--- config.mk ---
export PLATFORM = ihp-sg13g2
export DESIGN_NAME = uart_rx_fsm_flat
export DESIGN_NICKNAME = d
export VERILOG_FILES = /design/src/rtl/uart_rx_fsm_if.sv /design/src/rtl/uart_rx_fsm.sv /design/src/flat_wrapper.sv
export SDC_FILE = /design/constraint.sdc
export NUM_CORES = 1
export LEC_CHECK = 0
export BUFFER_PORTS_ARGS = -buffer_cell sg13g2_buf_2
export CAP_MARGIN = 20
export CORE_MARGIN = 25
export CORE_UTILIZATION = 51
export DETAILED_ROUTE_END_ITERATION = 8
export PLACE_DENSITY_LB_ADDON = 0.12
export SLEW_MARGIN = 40
export SYNTH_ARGS = -nofsm -noshare
export SYNTH_HDL_FRONTEND = slang
export SYNTH_SLANG_ARGS = --single-unit
--- constraint.sdc ---
create_clock -name clk -period 1.55 [get_ports clk]
set_input_delay 0.2325 -clock clk [delete_from_list [all_inputs] [get_ports clk]]
set_output_delay 0.2325 -clock clk [all_outputs]
set_load 0.02 [all_outputs]
--- src/rtl/uart_rx_fsm_if.sv ---
// Serial-line and deserializer-control bundle for the UART receive controller.
interface uart_rx_fsm_if #(
   parameter int PRESCALE_W = 6
);
   logic                  rx_in;
   logic [PRESCALE_W-1:0] prescale;
   logic                  par_en;
   logic                  par_typ;
   logic                  sampled_bit;
   logic                  deser_en;
   logic                  data_valid;
   logic                  par_err;
   logic                  stp_err;
   logic                  busy;

   modport master (
      output rx_in, prescale, par_en, par_typ,
      input  sampled_bit, deser_en, data_valid, par_err, stp_err, busy
   );

   modport slave (
      input  rx_in, prescale, par_en, par_typ,
      output sampled_bit, deser_en, data_valid, par_err, stp_err, busy
   );
endinterface

--- src/rtl/uart_rx_fsm.sv ---
// UART receive controller: oversampled 3-point majority vote per bit, start-glitch/parity/stop checks.
// deser_en lands at edge P/2+2 of each data bit; data_valid follows the last stop edge by one cycle.
module uart_rx_fsm #(
   parameter int DATA_W     = 8,
   parameter int PRESCALE_W = 6
) (
   input logic          clk,
   input logic          rst,
   uart_rx_fsm_if.slave bus
);
   localparam int BW = (DATA_W > 1) ? $clog2(DATA_W) : 1;

   typedef enum logic [2:0] {IDLE, START, DATA, PARITY, STOP} state_t;

   state_t                state_q, state_d;
   logic [PRESCALE_W-1:0] p_q, p_dec, half;
   logic [PRESCALE_W-1:0] edge_q, edge_d;
   logic [BW-1:0]         bit_q;
   logic                  par_en_q, par_typ_q;
   logic                  s0_q, s1_q, sampled_q;
   logic                  par_acc_q, par_err_q, stp_err_q, data_valid_q;
   logic                  start_det, e_s0, e_s1, e_vote, e_mid, e_last, vote;

   // Anything other than 16 or 32 falls back to 8x oversampling.
   always_comb begin
      p_dec = PRESCALE_W'(8);
      if (bus.prescale == PRESCALE_W'(16))
         p_dec = PRESCALE_W'(16);
      else if (bus.prescale == PRESCALE_W'(32))
         p_dec = PRESCALE_W'(32);
   end

   assign half      = p_q >> 1;
   assign e_s0      = (edge_q == half - PRESCALE_W'(1));
   assign e_s1      = (edge_q == half);
   assign e_vote    = (edge_q == half + PRESCALE_W'(1));
   assign e_mid     = (edge_q == half + PRESCALE_W'(2));
   assign e_last    = (edge_q == p_q - PRESCALE_W'(1));
   assign start_det = (state_q == IDLE) && !bus.rx_in;
   assign vote      = (s0_q & s1_q) | (s0_q & bus.rx_in) | (s1_q & bus.rx_in);

   always_ff @(posedge clk) begin
      if (rst) state_q <= IDLE;
      else     state_q <= state_d;
   end

   always_comb begin
      state_d = state_q;
      case (state_q)
         IDLE:    if (!bus.rx_in) state_d = START;
         START:   if (e_mid && sampled_q) state_d = IDLE;
                  else if (e_last)        state_d = DATA;
         DATA:    if (e_last && bit_q == BW'(DATA_W - 1))
                     state_d = par_en_q ? PARITY : STOP;
         PARITY:  if (e_last) state_d = STOP;
         STOP:    if (e_last) state_d = IDLE;
         default: state_d = IDLE;
      endcase
   end

   // The detect cycle is edge 0 of the start bit, so the first START cycle is edge 1.
   always_comb begin
      edge_d = '0;
      if (state_q == IDLE)
         edge_d = start_det ? PRESCALE_W'(1) : '0;
      else if (state_d != IDLE && !e_last)
         edge_d = edge_q + PRESCALE_W'(1);
   end

   always_ff @(posedge clk) begin
      if (rst) begin
         p_q          <= PRESCALE_W'(8);
         edge_q       <= '0;
         bit_q        <= '0;
         par_en_q     <= 1'b0;
         par_typ_q    <= 1'b0;
         s0_q         <= 1'b0;
         s1_q         <= 1'b0;
         sampled_q    <= 1'b0;
         par_acc_q    <= 1'b0;
         par_err_q    <= 1'b0;
         stp_err_q    <= 1'b0;
         data_valid_q <= 1'b0;
      end else begin
         edge_q       <= edge_d;
         data_valid_q <= (state_q == STOP) && e_last && !par_err_q && !stp_err_q;
         if (start_det) begin
            p_q       <= p_dec;
            par_en_q  <= bus.par_en;
            par_typ_q <= bus.par_typ;
            par_err_q <= 1'b0;
            stp_err_q <= 1'b0;
            bit_q     <= '0;
            par_acc_q <= 1'b0;
         end
         if (state_q != IDLE) begin
            if (e_s0)   s0_q      <= bus.rx_in;
            if (e_s1)   s1_q      <= bus.rx_in;
            if (e_vote) sampled_q <= vote;
         end
         if (state_q == DATA && e_mid)  par_acc_q <= par_acc_q ^ sampled_q;
         if (state_q == DATA && e_last) bit_q     <= bit_q + BW'(1);
         if (state_q == PARITY && e_mid) par_err_q <= sampled_q != (par_acc_q ^ par_typ_q);
         if (state_q == STOP && e_mid)   stp_err_q <= !sampled_q;
      end
   end

   always_comb begin
      bus.sampled_bit = sampled_q;
      bus.deser_en    = (state_q == DATA) && e_mid;
      bus.data_valid  = data_valid_q;
      bus.par_err     = par_err_q;
      bus.stp_err     = stp_err_q;
      bus.busy        = (state_q != IDLE);
   end
endmodule

--- src/flat_wrapper.sv ---
// flat-port wrapper written by rule: the top's interface ports become plain ports
module uart_rx_fsm_flat 
#(
   parameter int DATA_W     = 8,
   parameter int PRESCALE_W = 6
)
  (clk, rst, bus_rx_in, bus_prescale, bus_par_en, bus_par_typ, bus_sampled_bit, bus_deser_en, bus_data_valid, bus_par_err, bus_stp_err, bus_busy);
  uart_rx_fsm_if #(.PRESCALE_W(PRESCALE_W)) bus_i ();
  input logic clk;
  input logic rst;
  input wire logic [$bits(bus_i.rx_in)-1:0] bus_rx_in;
  input wire logic [$bits(bus_i.prescale)-1:0] bus_prescale;
  input wire logic [$bits(bus_i.par_en)-1:0] bus_par_en;
  input wire logic [$bits(bus_i.par_typ)-1:0] bus_par_typ;
  output wire logic [$bits(bus_i.sampled_bit)-1:0] bus_sampled_bit;
  output wire logic [$bits(bus_i.deser_en)-1:0] bus_deser_en;
  output wire logic [$bits(bus_i.data_valid)-1:0] bus_data_valid;
  output wire logic [$bits(bus_i.par_err)-1:0] bus_par_err;
  output wire logic [$bits(bus_i.stp_err)-1:0] bus_stp_err;
  output wire logic [$bits(bus_i.busy)-1:0] bus_busy;
  assign bus_i.rx_in = bus_rx_in;
  assign bus_i.prescale = bus_prescale;
  assign bus_i.par_en = bus_par_en;
  assign bus_i.par_typ = bus_par_typ;
  assign bus_sampled_bit = bus_i.sampled_bit;
  assign bus_deser_en = bus_i.deser_en;
  assign bus_data_valid = bus_i.data_valid;
  assign bus_par_err = bus_i.par_err;
  assign bus_stp_err = bus_i.stp_err;
  assign bus_busy = bus_i.busy;
  uart_rx_fsm #(.DATA_W(DATA_W), .PRESCALE_W(PRESCALE_W)) u_core (.clk(clk), .rst(rst), .bus(bus_i));
endmodule
==> results.json <==
{
  "period_share": 0.943,
  "max_stage_delay_ps": 260,
  "cts_tree": "done",
  "fanout_violations": 0,
  "endpoint_kind": "primary output",
  "drv_cap": 0,
  "vdd_drop_max_mv": 3.96,
  "hold_viol": 0,
  "final_util": 0.639,
  "netlist.area_leader.share": 0.443,
  "setup_viol": 0,
  "synthCells": 173,
  "wl_metal2_um": 2560,
  "synth_ff_type": "dfrbpq_1",
  "rows": 18,
  "slew-limit-headroom": 0.855,
  "ys_seq_area_frac": 0.443,
  "synth_area_leaders": "dfrbpq_1 44%, a21oi_1 5.8%, nand2_1 4.4%",
  "wl_metal3_um": 2170,
  "cts-hold-fix-buffers": 0,
  "worst-path-buf-inv": 3,
  "worstSetupPathType": "reg -> out",
  "taps": 0,
  "period_needed_ps": 1460,
  "synth_most_common_cell": "dfrbpq_1",
  "r2r_setup_slack_ps": 130,
  "critPathMaxFanout": 7,
  "die_area_mm2": 0.0149,
  "cp.required_ps": 1320,
  "crit_family": "buffers and inverters",
  "avgSynthCellArea_um2": 15.3,
  "cp_slowest_cell": "dfrbpq_1",
  "hold_end": "u_core.par_en_q",
  "slew_viol_final": 0,
  "ant_nets": 0,
  "gp_congestion": 0.481,
  "wl_um": 4900,
  "worst_clock_skew_ps": 6.23,
  "fmax_mhz": 684,
  "synth_area_mm2": 0.00265,
  "r2r-start": "u_core.edge_q[2]",
  "grt_pass1_vias": 1374,
  "multi_input_area_mm2": 0.00134,
  "crit_top_cell": "buf_2",
  "dieHeight_um": 122,
  "num_vias": 1296,
  "clk_latency_ps": 200,
  "viasPerCell": 5.66,
  "fillers": 269,
  "cts_made_buffers": 5,
  "clockBufferDepth": 2,
  "hpwl_um": 3770,
  "synth_top_cell_by_area": "dfrbpq_1",
  "io_buffers": 16,
  "max_slew.worst_pin.slew_ps": 363,
  "reg2reg_to": "u_core.edge_q[2]",
  "cts_sinks": 24,
  "wl_per_cell_um": 21.4,
  "post_synth_num_cell_types": 27,
  "hp-class": "in -> reg",
  "cp.arrival_ps": 1230,
  "gr-total-overflow": 0,
  "grt_usage": 0.0482,
  "routed.top_layer": "Metal4",
  "start_kind": "flop",
  "fp.coreArea_mm2": 0.00487,
  "firstDrtPassIters": 4,
  "regArea_mm2": 0.00118,
  "htreeDepth": 2,
  "num_antenna_cells": 0,
  "syn_to_final_growth_pct": 17.1,
  "yosysWarningCount": 1,
  "yosys-top-cells-count": "24 x dfrbpq_1, 17 x a21oi_1, 16 x nand2_1",
  "grt_pass1_wl_um": 8000,
  "p_leak_nw": 119,
  "grt_max_degree": 9,
  "hold_path.startpoint": "bus_par_en",
  "num_io_pins": 17,
  "power_density_mw_per_mm2": 375,
  "drtIter0Drc": 98,
  "antenna_found_initial": 0,
  "fp.dieW_um": 122,
  "p_total_w": 0.00117,
  "start_util": 0.545,
  "remaining_drc_errors": 0,
  "path_cells": "xnor2_1 -> nand4_1 -> buf_2 -> nor3_2 -> buf_1 -> and2_1 -> buf_2",
  "clkTransAtPathRegs_ps": 50,
  "layout-drive-gt1-share": 0.118,
  "wl_metal4_um": 164,
  "nets": 242,
  "r2r_cells": 8,
  "status": "finished, final reports clean",
  "cts-root-buf": "buf_4",
  "hold_slack_ps": 206,
  "ys_ff_latch": 24,
  "min_path_cells": 3
}
## cell families (layout without fill, tap and decap cells)
| kind of cell | count (synthesis) | after routing | synth area share |
|---|---|---|---|
| AND/OR/NAND/NOR | 82 | 82 | 0.282 |
| other | 1 | 24 | 0.00273 |
| multiplexers | 4 | 4 | 0.0273 |
| buffers and inverters | 17 | 50 | 0.0526 |
| AO/OA/AOI/OAI | 31 | 31 | 0.116 |
| XOR/XNOR | 14 | 14 | 0.0766 |
| flip-flops | 24 | 24 | 0.443 |
## sequential cells by signal, indices dropped and copies added (netlist names)
name                    count
u_core.bit_q                3
u_core.bus.data_valid       1
u_core.bus.par_err          1
u_core.bus.sampled_bit      1
u_core.bus.stp_err          1
u_core.edge_q               6
u_core.p_q                  3
u_core.par_acc_q            1
u_core.par_en_q             1
u_core.par_typ_q            1
u_core.s0_q                 1
u_core.s1_q                 1
u_core.state_q              3
## worst max path at each step
stage / startpoint / endpoint / slack, ps / cells past startpoint
final: u_core.edge_q[2] / bus_deser_en / 90 / 7
after global routing: u_core.edge_q[2] / bus_deser_en / -30 / 7
after CTS: u_core.p_q[4] / bus_deser_en / 6 / 6
after detailed placement: u_core.p_q[4] / u_core.edge_q[2] / 30 / 7
after global placement: u_core.p_q[4] / u_core.edge_q[2] / 110 / 7
after floorplan: u_core.p_q[4] / u_core.edge_q[0] / 190 / 6
## metal layers
metal	GRT usage	vias up
Metal1	-	710
Metal3	0.0776	30
Metal4	0	0
Metal2	0.120	556
Metal5	0	-
## stage by stage
stage / area (um^2) / instances / setup slack (ps) / setup TNS [ps]
3_3_place_gp: 2980 / 219 / 111 / 0
6_report: 3110 / 229 / 88.8 / 0
5_1_grt: 3110 / 229 / -26.5 / -26.5
3_5_place_dp: 2980 / 219 / 32.9 / 0
4_1_cts: 3090 / 228 / 6.41 / 0
2_1_floorplan: 2820 / 196 / 190 / 0
## final cells by class
cell class	count	area share
repair buffers	35	0.0922
clock buffers	5	0.0234
tie cells	24	0.0560
multi-input cells	131	0.431
flip-flops and latches	24	0.380
inverters	10	0.0175
## where the power goes
part / total [W] / internal [W] / switching (W)
Sequential: 0.000847 / 0.000842 / 0.00000477
Clock: 0.000251 / 0.000119 / 0.000132
Combinational: 0.0000691 / 0.0000239 / 0.0000452
Total: 0.00117 / 0.000985 / 0.000182
## tightest hold or removal path: stages
cell     delay (ps)
buf_2            60
nand2_1          30
a21oi_1          40
## what timing repair did
item | CTS | global route
endpoints found under the setup margin | 2 | 7
setup buffers | 4 | 1
pin swaps | 2 | 1
gates resized for setup | 0 | 4
## cells in the final DEF (no fill, tap or decap), drive strengths merged, types with 8 or more instances in the layout
master   n
buf     40
xnor2    8
dfrbpq  24
nand2   16
inv     10
tiehi   24
nor3    10
a21oi   17
nand3   10
nor2    10
No activity file was read; power rests on OpenSTA's default activity.
